`config.mk`:
```
export PLATFORM = asap7
export DESIGN_NAME = serial_sum_collector
export DESIGN_NICKNAME = d
export VERILOG_FILES = /design/src/rtl/serial_sum_collector_pkg.sv /design/src/rtl/serial_sum_collector_sipo.sv /design/src/rtl/serial_sum_collector.sv
export SDC_FILE = /design/constraint.sdc
export NUM_CORES = 1
export LEC_CHECK = 0
export ABC_AREA = 1
export BUFFER_PORTS_ARGS = -buffer_cell BUFx4_ASAP7_75t_R
export CAP_MARGIN = 30
export CORE_AREA = 1 1 6.1 6.3
export CORNER = WC
export DETAILED_ROUTE_END_ITERATION = 10
export DIE_AREA = 0 0 7.1 7.3
export HOLD_SLACK_MARGIN = 15.0
export PLACE_DENSITY_LB_ADDON = 0.2
export SYNTH_ARGS = -nofsm -noshare
export SYNTH_HDL_FRONTEND = slang
export SYNTH_SLANG_ARGS = --single-unit
```
`constraint.sdc`:
```
# times in ps, capacitances in fF
create_clock -name clk -period 350 [get_ports clk]
set_clock_uncertainty 5 [all_clocks]
set_input_delay 70 -clock clk [delete_from_list [all_inputs] [get_ports clk]]
set_output_delay 70 -clock clk [all_outputs]
set_load 0.5 [all_outputs]
```
`src/rtl/serial_sum_collector_pkg.sv`:
```
// Shared types and sizing helpers for the serial sum collector.
// Imported by the collector top and its bit-capture register.
package serial_sum_collector_pkg;

  typedef enum logic {
    IDLE    = 1'b0,
    COLLECT = 1'b1
  } state_t;

  localparam int WIDTH_DEF = 4;

  function automatic int cnt_w(input int w);
    return (w < 2) ? 1 : $clog2(w);
  endfunction

endpackage

```
`src/rtl/serial_sum_collector_sipo.sv`:
```
// Indexed serial-in parallel-out capture register.
// The clear and the indexed write may act together, which starts a new word.
module sipo_shift_reg
  import serial_sum_collector_pkg::*;
#(
  parameter int WIDTH = WIDTH_DEF,
  parameter int CW    = cnt_w(WIDTH)
) (
  input  logic             clk,
  input  logic             rst,
  input  logic             clr,
  input  logic             en,
  input  logic [CW-1:0]    idx,
  input  logic             din,
  output logic [WIDTH-1:0] q
);

  logic [WIDTH-1:0] q_d;

  always_comb begin
    q_d = clr ? '0 : q;
    if (en) q_d[idx] = din;
  end

  always_ff @(posedge clk) begin
    if (rst) q <= '0;
    else     q <= q_d;
  end

endmodule

```
`src/rtl/serial_sum_collector.sv`:
```
// Assembles the LSB-first serial sum into a parallel word plus carry,
// with a single-entry valid/ready holding register and sticky error flags.
module serial_sum_collector
  import serial_sum_collector_pkg::*;
#(
  parameter int WIDTH = WIDTH_DEF
) (
  input  logic             clk,
  input  logic             rst,
  input  logic             bit_valid,
  input  logic             sum_bit,
  input  logic             carry_bit,
  input  logic             sof,
  output logic [WIDTH-1:0] sum_out,
  output logic             cout,
  output logic             out_valid,
  input  logic             out_ready,
  output logic             overrun,
  output logic             framing_err,
  output logic             busy
);

  localparam int CW = cnt_w(WIDTH);
  localparam logic [CW-1:0] LAST = CW'(WIDTH - 1);

  state_t           state_q, state_d;
  logic [CW-1:0]    cnt_q, cnt_d;
  logic             sr_clr, sr_en;
  logic [CW-1:0]    sr_idx;
  logic [WIDTH-1:0] sr_q;
  logic [WIDTH-1:0] word;
  logic             done, ferr_set, free;

  sipo_shift_reg #(
    .WIDTH (WIDTH),
    .CW    (CW)
  ) u_sipo (
    .clk  (clk),
    .rst  (rst),
    .clr  (sr_clr),
    .en   (sr_en),
    .idx  (sr_idx),
    .din  (sum_bit),
    .q    (sr_q)
  );

  always_ff @(posedge clk) begin
    if (rst) begin
      state_q <= IDLE;
      cnt_q   <= '0;
    end else begin
      state_q <= state_d;
      cnt_q   <= cnt_d;
    end
  end

  always_comb begin
    state_d  = state_q;
    cnt_d    = cnt_q;
    sr_clr   = 1'b0;
    sr_en    = 1'b0;
    done     = 1'b0;
    ferr_set = 1'b0;
    unique case (state_q)
      IDLE: begin
        if (bit_valid && sof) begin
          sr_clr  = 1'b1;
          sr_en   = 1'b1;
          cnt_d   = CW'(1);
          state_d = COLLECT;
        end
      end
      COLLECT: begin
        if (bit_valid) begin
          if (sof) begin
            sr_clr   = 1'b1;
            sr_en    = 1'b1;
            cnt_d    = CW'(1);
            ferr_set = 1'b1;
          end else if (cnt_q == LAST) begin
            done    = 1'b1;
            cnt_d   = '0;
            state_d = IDLE;
          end else begin
            sr_en = 1'b1;
            cnt_d = cnt_q + CW'(1);
          end
        end
      end
      default: ;
    endcase
  end

  assign sr_idx = sr_clr ? '0 : cnt_q;

  // The last bit bypasses the register so the word loads in its own cycle.
  always_comb begin
    word            = sr_q;
    word[WIDTH-1]   = sum_bit;
  end

  assign free = !out_valid || out_ready;
  assign busy = (state_q == COLLECT);

  always_ff @(posedge clk) begin
    if (rst) begin
      sum_out     <= '0;
      cout        <= 1'b0;
      out_valid   <= 1'b0;
      overrun     <= 1'b0;
      framing_err <= 1'b0;
    end else begin
      if (done && free) begin
        sum_out   <= word;
        cout      <= carry_bit;
        out_valid <= 1'b1;
      end else if (out_valid && out_ready) begin
        out_valid <= 1'b0;
      end
      if (done && !free) overrun <= 1'b1;
      if (ferr_set) framing_err <= 1'b1;
    end
  end

endmodule

```
==> results of run 1 <==
## logic make-up after synthesis
group                  Yosys count
and+or+nand+nor                 30
DFF                             14
buffers and inverters           27
AOI/OAI and AO/OA               24
## area by class of cell
type                       count  area share (%)
tap                           38            7.47
timing repair buffer          17            11.3
inverter                      23            7.17
clock buffer                   4            2.26
multi-input combinational     54            44.3
sequential                    14            27.5
## cells in the final DEF, fill, tap and decap left out, drive strengths merged
master,instances
AO21,3
NOR2,9
NOR3,2
INV,23
NAND3,10
AOI21,8
DFFHQN,14
AND4,1
AND2,5
NAND2,3
AOI221,1
OAI21,9
BUF,21
OA21,3
## through the flow
| step | cell area (µm²) | hold WS (ps) | total power, mW |
|---|---|---|---|
| 4_1_cts | 14.8 | 33.7 | 0.0737 |
| 3_3_place_gp | 14.5 | 87.4 | 0.0513 |
| 2_1_floorplan | 12.1 | 66.9 | 0.0491 |
| 6_report | 14.8 | 35.1 | 0.0731 |
| 5_1_grt | 14.8 | 33.5 | 0.0752 |
| 3_5_place_dp | 14.5 | 88.3 | 0.0514 |
## state kept, by name, summed over array words and instances (netlist names)
| signal | count |
|---|---|
| sum_out | 4 |
| cout | 1 |
| busy | 1 |
| framing_err | 1 |
| out_valid | 1 |
| cnt_q | 2 |
| u_sipo.q | 3 |
| overrun | 1 |
## layer usage
layer	share of wire, %	global-route usage, %	wire length [µm]	up-vias
M1	-	-	-	330
M2	44	10.0	78	390
M3	46	9.00	81	18
M4	4.0	0.650	7	7
M5	5.1	3.07	9	0
M6	0	0	0	0
M7	0	0	0	-
## worst reg2reg max path: cells and delay by family (launching register included)
kind | cells | stage delay [ps]
AND/OR/NAND/NOR | 1 | 43
AO/OA/AOI/OAI | 3 | 107
flip-flops | 1 | 118
buffers and inverters | 1 | 23
## power by group through the flow
stage          clock [mW]  sequential (mW)  combinational (mW)
5_1_grt            0.0249           0.0392              0.0111
3_5_place_dp            0           0.0408              0.0106
6_report           0.0234           0.0392              0.0105
2_1_floorplan           0           0.0404             0.00869
4_1_cts            0.0239           0.0392              0.0106
3_3_place_gp            0           0.0408              0.0105
## final timing paths
path	startpoint	cells after the start	slack, ps	end
max reg2reg	busy	5	34	u_sipo.q[0]
min reg2reg	sum_out[3]	3	87	sum_out[3]
max	busy	2	28	busy
min	rst	2	35	sum_out[0]
==> implementation parameters, run 1 <==
Parameter                              Value

Run
  Reported max-cap violation count ... 0

Pwr
  Internal power consumption ... 53.3 µW
  Net switching fraction of the power ... 26.9%
  Maximum resistive drop on vdd ... about 0.0028 V
  Total power divided by cell area ... 4930 nW/µm²
  Reg power frac ... ~54%
  Leakage component of the power ... 183 nW
  Reported net switching power ... 19.7 µW
  Combinational cell fraction of total power ... between 10 and 15%
  Clock network power share ... 32.0%

Cells and area
  Ant. Diodes ... 0
  Final instance count without filler cells ... 150
  Fraction of layout cells with a size suffix above 1 ... ~31%
  Footprint of the multi-input gates ... 6.58 µm²
  Post-layout util ... 57.6%
  Filler cells ... 141
  Area growth, synth to finish ... 22.4%
  Number of nets at the end of the flow ... 120
  Storage element area ... 4.08 µm²

Timing
  Post-route clock period utilization ... 91.9%
  Clock period minus worst slack ... 322 ps
  RSZ-0062 raised after global routing ... false
  Final Setup Violations ... 0
  Final hold violations ... 0
  Accumulated negative setup slack ... 0 ps
  Slew of the pin with the lowest slew margin ... roughly 110 ps
  Worst slew margin relative to its limit ... 65.7%
  Worst Slack Setup Final ... 28.2 ps
  Maximum clock rate ... 3.11 GHz
  Final count of pins violating max slew ... 0

Logic synthesis
  Most common cell in the synthesized netlist ... INVx1
  Synthesized area per cell ... around 0.13 µm²
  Proportion of register bits with asynchronous set or reset after synthesis ... 0%
  Cell count after synthesis ... 95
  Most frequent cells after synthesis ... INVx1 (21), DFFHQNx1 (14), NAND3x1 (10)
  Yosys synthesis warning count ... 1
  Simple-gate share of the synthesized area ... 31.5%
  Leading area contributor after synthesis ... DFFHQNx1
  Post-synthesis adder-cell area fraction ... 0%
  Total standard cell area after synthesis ... around 12 µm²
  Net Count, Synth ... 102
  Largest cells by area after synthesis ... DFFHQNx1 (34%), NAND3x1 (13%), OAI21x1 (8.7%), AOI21x1 (7.7%), INVx1 (7.6%)
  Most instantiated flip-flop cell in the synthesis netlist ... DFFHQNx1
  Register bit count reported by yosys ... 14
  Top-area cell type share of the netlist area ... 33.7%
  Synth cell types ... 21
  Compound-gate portion of the synthesized area ... 22.7%
  Fraction of the yosys area taken by sequential cells ... 33.7%
  Main combinational cell family by area after synthesis ... simple AND/OR/NAND/NOR gates
  XOR/XNOR share of the synthesized area ... 0%

Run status
  Run status ... finished clean

Clock tree
  Post-CTS Hold Buffers ... 0
  TritonCTS clock tree ... done
  Cts repair resizes ... 0
  Clock edge transition at the registers on the reported setup and hold paths ... 41 ps
  Clk buf depth ... 2
  Number of CTS-inserted buffers ... 3
  Sink count of the clock tree ... 14
  Clock latency at the later pin of the worst-skew pair ... 63 ps
  Number of H-tree levels ... 1
  Number of buffers inserted to repair setup after CTS ... 0
  Clock root buffer master ... BUFx2

Place
  Final HPWL DP ... 144 µm
  Instance count after placement with tap cells included ... 146
  Routability congestion estimate ... between 0.4 and 0.5
  IO buf count ... 15
  Setup Slack @ Placement ... 38.0 ps

Critical path
  Critical Path Start Type ... flip-flop
  Critical path buffer and inverter count ... 2
  CP max-delay cell ... DFFHQNx1
  Signal arrival time at the worst endpoint ... 247 ps
  Family of cells with the greatest summed delay on the critical path ... flip-flops
  Endpoint type of the worst setup path ... output pin
  Cell breakdown of the critical path ... INVx4, BUFx4
  Worst-path fanout max ... 4
  Worst path max stage delay ... 118 ps
  Critical Setup Path Class ... reg2out
  Data required time of the worst path ... 275 ps

Drt
  Routed length per instance ... between 1 and 1.5 µm
  Number of remaining DRC errors ... 0
  Number of nets with antenna violations after detailed routing ... 0
  First-pass iteration count of the detailed router ... 3
  Via-per-instance ratio ... 4.97
  Initial detailed-routing violation count ... 6
  Vias after detailed routing ... 745
  DRT Wirelength ... 176 µm

Global routing
  Via count of the first global-routing pass ... between 700 and 800
  First-pass GRT wire length ... 302 µm
  Pin count of the biggest net entering global routing ... 11
  Grt ovf ... 0
  All-layer global routing usage ... 4.64%

Floorplan
  Effective utilization at floorplan ... roughly 47%
  Die Height ... 7.30 µm
  Die Footprint ... 51.8 µm²
  Ports placed on the boundary ... 16
  Core Area ... 25.8 µm²
  Core Rows ... 19
  Horizontal extent of the die ... a little over 7 µm

Worst hold path
  Class of the tightest hold or removal check ... in2reg
(Power assumes the default switching activity.)
==> inputs of run 2 (changes only) <==
--- a/config.mk
+++ b/config.mk
@@ -10,6 +10,7 @@
 export CAP_MARGIN = 30
 export CORE_AREA = 1 1 6.1 6.3
 export CORNER = WC
+export CTS_BUF_LIST = BUFx8_ASAP7_75t_R
 export DETAILED_ROUTE_END_ITERATION = 10
 export DIE_AREA = 0 0 7.1 7.3
 export HOLD_SLACK_MARGIN = 15.0
==> implementation parameters, run 2 (synthesized netlist as in run 1, its figures left out) <==
Parameter                              Value

Drt
  Via-per-instance ratio ... between 4 and 5
  DRT Wirelength ... around 170 µm
  First-pass iteration count of the detailed router ... 3
  Routed length per instance ... 1.14 µm
  Vias after detailed routing ... 740
  Number of nets with antenna violations after detailed routing ... 0
  Initial detailed-routing violation count ... 4
  Number of remaining DRC errors ... 0

Cells and area
  Ant. Diodes ... 0
  Fraction of layout cells with a size suffix above 1 ... 31.3%
  Largest register FFs ... 4
  Area growth, synth to finish ... 25.4%
  Post-layout util ... 59.0%
  Cell area after layout ... 15.2 µm²
  Number of nets at the end of the flow ... 120
  Largest regs ... sum_out (4), u_sipo.q (3), cnt_q (2)
  Most common cell after layout, fill and taps aside ... INVx1
  Filler cells ... roughly 140
  Leading cell types in the layout, fill and taps excluded ... INVx1 (21), BUFx4 (15), DFFHQNx1 (14)
  Reg with most FFs ... sum_out

Clock tree
  Clock latency at the later pin of the worst-skew pair ... 61 ps
  Post-CTS Hold Buffers ... 0
  Number of buffers inserted to repair setup after CTS ... 0
  TritonCTS clock tree ... done
  Sink count of the clock tree ... 14
  Cts repair resizes ... 0
  Clock edge transition at the registers on the reported setup and hold paths ... 19 ps
  Number of H-tree levels ... 1
  Number of CTS-inserted buffers ... 3
  Clock root buffer master ... BUFx8
  Clk buf depth ... 2

Timing
  Accumulated negative setup slack ... 0 ps
  Clock period minus worst slack ... 312 ps
  Worst slew margin relative to its limit ... 65.7%
  Slew of the pin with the lowest slew margin ... 110 ps
  Post-route clock period utilization ... 89.0%
  Final Setup Violations ... 0
  RSZ-0062 raised after global routing ... false
  Final hold violations ... 0
  Maximum clock rate ... 3.21 GHz
  Final count of pins violating max slew ... 0
  Fin Hold WS ... 43.7 ps

Worst hold path
  Class of the tightest hold or removal check ... in2reg
  Capture endpoint of the worst hold path ... sum_out[0]
  Hold_sp ... rst
  Number of stages on the worst hold path ... 2

Floorplan
  Core Rows ... 19
  Die Footprint ... 51.8 µm²
  Effective utilization at floorplan ... ~47%
  Horizontal extent of the die ... 7.10 µm
  Die Height ... 7.30 µm
  Core Area ... around 26 µm²
  Ports placed on the boundary ... 16

Run
  Reported max-cap violation count ... 0

Critical path
  Worst R2R Start ... busy
  Start point of the critical path ... busy
  Worst path max stage delay ... roughly 110 ps
  Setup slack of the most critical reg-to-reg path ... roughly 42 ps
  Critical Setup Path Class ... reg2out
  RR Endpoint ... u_sipo.q[0]
  Endpoint type of the worst setup path ... output pin
  CP max-delay cell ... DFFHQNx1
  Cell breakdown of the critical path ... INVx4, BUFx4
  Data required time of the worst path ... 275 ps
  Worst Reg-to-Reg Cells ... 5
  Critical Path Start Type ... flip-flop
  Worst-path fanout max ... 4
  Signal arrival time at the worst endpoint ... 237 ps

Global routing
  First-pass GRT wire length ... around 300 µm
  Grt ovf ... 0
  All-layer global routing usage ... 4.52%
  Via count of the first global-routing pass ... roughly 740
  Pin count of the biggest net entering global routing ... 11

Place
  IO buf count ... 15
  Placed instance area ... 14.5 µm²
  Final HPWL DP ... 144 µm
  Routability congestion estimate ... 0.463

Run status
  Run status ... finished clean

Pwr
  Leakage component of the power ... 191 nW
  Maximum resistive drop on vdd ... 0.00306 V
  Total power divided by cell area ... 6120 nW/µm²
## run 2: changes by cell type in the layout (fill, tap and decap cells not counted)
cell    before  now
BUFx2        5    2
BUFx4f       1    0
BUFx8        0    4
## run 2: final cells by class
class | instances | area (µm²) | area share [%]
clock buffer | 4 | 0.700 | 4.60
inverter | 23 | 1.06 | 7.00
sequential | 14 | 4.08 | 26.8
tap | 38 | 1.11 | 7.29
multi-input combinational | 54 | 6.58 | 43.2
timing repair buffer | 17 | 1.68 | 11.0
## run 2: worst max-delay path by stage
stage	end	slack [ps]
2_1_floorplan	u_sipo.q[0]	51
3_3_place_gp	sum_out[0]	39
3_5_place_dp	cout	38
4_1_cts	busy	37
5_1_grt	u_sipo.q[2]	31
6_report	busy	38
## run 2: through the flow
step,worst slack (ps),instances,total power [mW]
4_1_cts,37.4,150,0.0939
3_3_place_gp,38.9,146,0.0513
3_5_place_dp,38.0,146,0.0514
6_report,38.4,150,0.0930
5_1_grt,30.6,150,0.0956
2_1_floorplan,50.7,95,0.0491
## run 2: metal layers
metal	wire length [µm]	vias to the layer above	global-route usage, %
M1	-	330	-
M2	77	387	9.57
M3	79	16	9.06
M4	6	7	0.894
M5	8	0	2.56
M6	0	0	0
M7	0	-	0
## run 2: critical path: cells and delay by family (launching register included)
kind | cells | cell delay (ps)
flops | 1 | 110
buf+inv | 2 | 66
## run 2: where the power goes
group | leakage [nW] | internal, mW | switching [mW]
registers | 35.9 | 0.0385 | 0.00105
logic | 142 | 0.00426 | 0.00611
clock network | 13.2 | 0.0302 | 0.0127
total | 191 | 0.0730 | 0.0198
==> inputs of run 3 (changes only) <==
--- a/config.mk
+++ b/config.mk
@@ -7,12 +7,12 @@
 export LEC_CHECK = 0
 export ABC_AREA = 1
 export BUFFER_PORTS_ARGS = -buffer_cell BUFx4_ASAP7_75t_R
-export CAP_MARGIN = 30
-export CORE_AREA = 1 1 6.1 6.3
+export CAP_MARGIN = 20
+export CORE_AREA = 1 1 5.8 6
 export CORNER = WC
 export CTS_BUF_LIST = BUFx8_ASAP7_75t_R
 export DETAILED_ROUTE_END_ITERATION = 10
-export DIE_AREA = 0 0 7.1 7.3
+export DIE_AREA = 0 0 6.8 7
 export HOLD_SLACK_MARGIN = 15.0
 export PLACE_DENSITY_LB_ADDON = 0.2
 export SYNTH_ARGS = -nofsm -noshare
==> implementation parameters, run 3 (synthesized netlist as in run 1, its figures left out) <==
Parameter                              Value

Pwr
  Total power divided by cell area ... about 5600 nW/µm²
  Total Power ... 84.4 µW
  Maximum resistive drop on vdd ... 0.00320 V
  Leakage component of the power ... 188 nW

Worst hold path
  Hold_sp ... bit_valid
  Class of the tightest hold or removal check ... in2reg

Place
  Routability congestion estimate ... 0.479
  Placed instance area ... 14.4 µm²
  Setup Slack @ Placement ... 37.4 ps
  Final HPWL DP ... 140 µm
  IO buf count ... 15
  Instance count after placement with tap cells included ... approximately 140

Clock tree
  Sink count of the clock tree ... 14
  Post-CTS Hold Buffers ... 0
  TritonCTS clock tree ... done
  Cts repair resizes ... 0
  Clk buf depth ... 2
  Clock latency at the later pin of the worst-skew pair ... 60 ps
  Clock edge transition at the registers on the reported setup and hold paths ... between 15 and 20 ps
  Number of buffers inserted to repair setup after CTS ... 0
  Number of CTS-inserted buffers ... 3
  Clock root buffer master ... BUFx8
  Number of H-tree levels ... 1

Drt
  First-pass iteration count of the detailed router ... 2
  Initial detailed-routing violation count ... 4
  Vias after detailed routing ... 742
  Routed length per instance ... 1.12 µm
  Number of nets with antenna violations after detailed routing ... 0
  Number of remaining DRC errors ... 0
  Via-per-instance ratio ... 5.05
  DRT Wirelength ... 165 µm

Floorplan
  Ports placed on the boundary ... 16
  Effective utilization at floorplan ... 52.5%
  Die Footprint ... 47.6 µm²
  Core Area ... around 23 µm²
  Horizontal extent of the die ... 6.80 µm
  Die Height ... 7 µm
  Core Rows ... 18

Cells and area
  Largest register FFs ... 4
  Final instance count without filler cells ... 147
  Reg with most FFs ... sum_out
  Leading cell types in the layout, fill and taps excluded ... INVx1 (21), BUFx4 (15), DFFHQNx1 (14)
  Area growth, synth to finish ... 23.4%
  Ant. Diodes ... 0
  Fraction of layout cells with a size suffix above 1 ... 30.6%
  Post-layout util ... 64.8%
  Cell area after layout ... 15.0 µm²
  Number of nets at the end of the flow ... between 100 and 150
  Most common cell after layout, fill and taps aside ... INVx1
  Largest regs ... sum_out (4), u_sipo.q (3), cnt_q (2)

Critical path
  Signal arrival time at the worst endpoint ... 364 ps
  Critical Path Start Type ... flip-flop
  Start point of the critical path ... cnt_q[0]
  Worst R2R Start ... cnt_q[0]
  Worst-path fanout max ... 6
  Endpoint type of the worst setup path ... flip-flop
  Data required time of the worst path ... 402 ps
  Critical Setup Path Class ... reg2reg

Timing
  Accumulated negative setup slack ... 0 ps
  Final count of pins violating max slew ... 0
  Final Setup Violations ... 0
  RSZ-0062 raised after global routing ... false
  Fin Hold WS ... 44.5 ps
  Worst slew margin relative to its limit ... 65.9%
  Clock period minus worst slack ... between 300 and 400 ps
  Final hold violations ... 0
  Post-route clock period utilization ... 89.1%
  Maximum clock rate ... 3.21 GHz
  Worst Slack Setup Final ... approximately 38 ps
  Slew of the pin with the lowest slew margin ... 109 ps

Global routing
  Via count of the first global-routing pass ... 732
  First-pass GRT wire length ... 296 µm
  All-layer global routing usage ... 5.06%
  Pin count of the biggest net entering global routing ... 11
  Grt ovf ... 0

Run
  Reported max-cap violation count ... 0

Run status
  Run status ... finished clean
run 3: cell types whose count changed in the layout (fill, tap and decap cells not counted):
cell   change
BUFx8      -1
run 3: worst paths after layout:
check / to / slack (ps) / cells past startpoint
hold / removal: busy / 45 / 2
hold reg to reg: sum_out[0] / 88 / 3
setup / recovery: overrun / 38 / 4
setup reg to reg: overrun / 38 / 4
run 3: cell type report:
type	count	area (µm²)
clock buffer	3	0.525
fill	125	8.12
multi-input combinational	54	6.58
sequential	14	4.08
inverter	23	1.06
tap	36	1.05
timing repair buffer	17	1.68
run 3: routing by layer:
metal,global-route usage [%],up-vias,wire length (µm)
M4,1.67,7,14
M5,3.37,0,7
M3,9.05,27,79
M1,-,329,-
M2,10.9,379,64
M7,0,-,0
M6,0,0,0
run 3: report_power, final:
group          switching (mW)  internal [mW]
Combinational         0.00594        0.00427
Sequential            0.00123         0.0386
Clock                  0.0115         0.0227
run 3: critical path, cell delays in order, from the launching register on:
cell and delay [ps]:
DFFHQNx1 119, NOR2x2 44, NAND3x1 70, NOR2x1 31
OA21x2 39
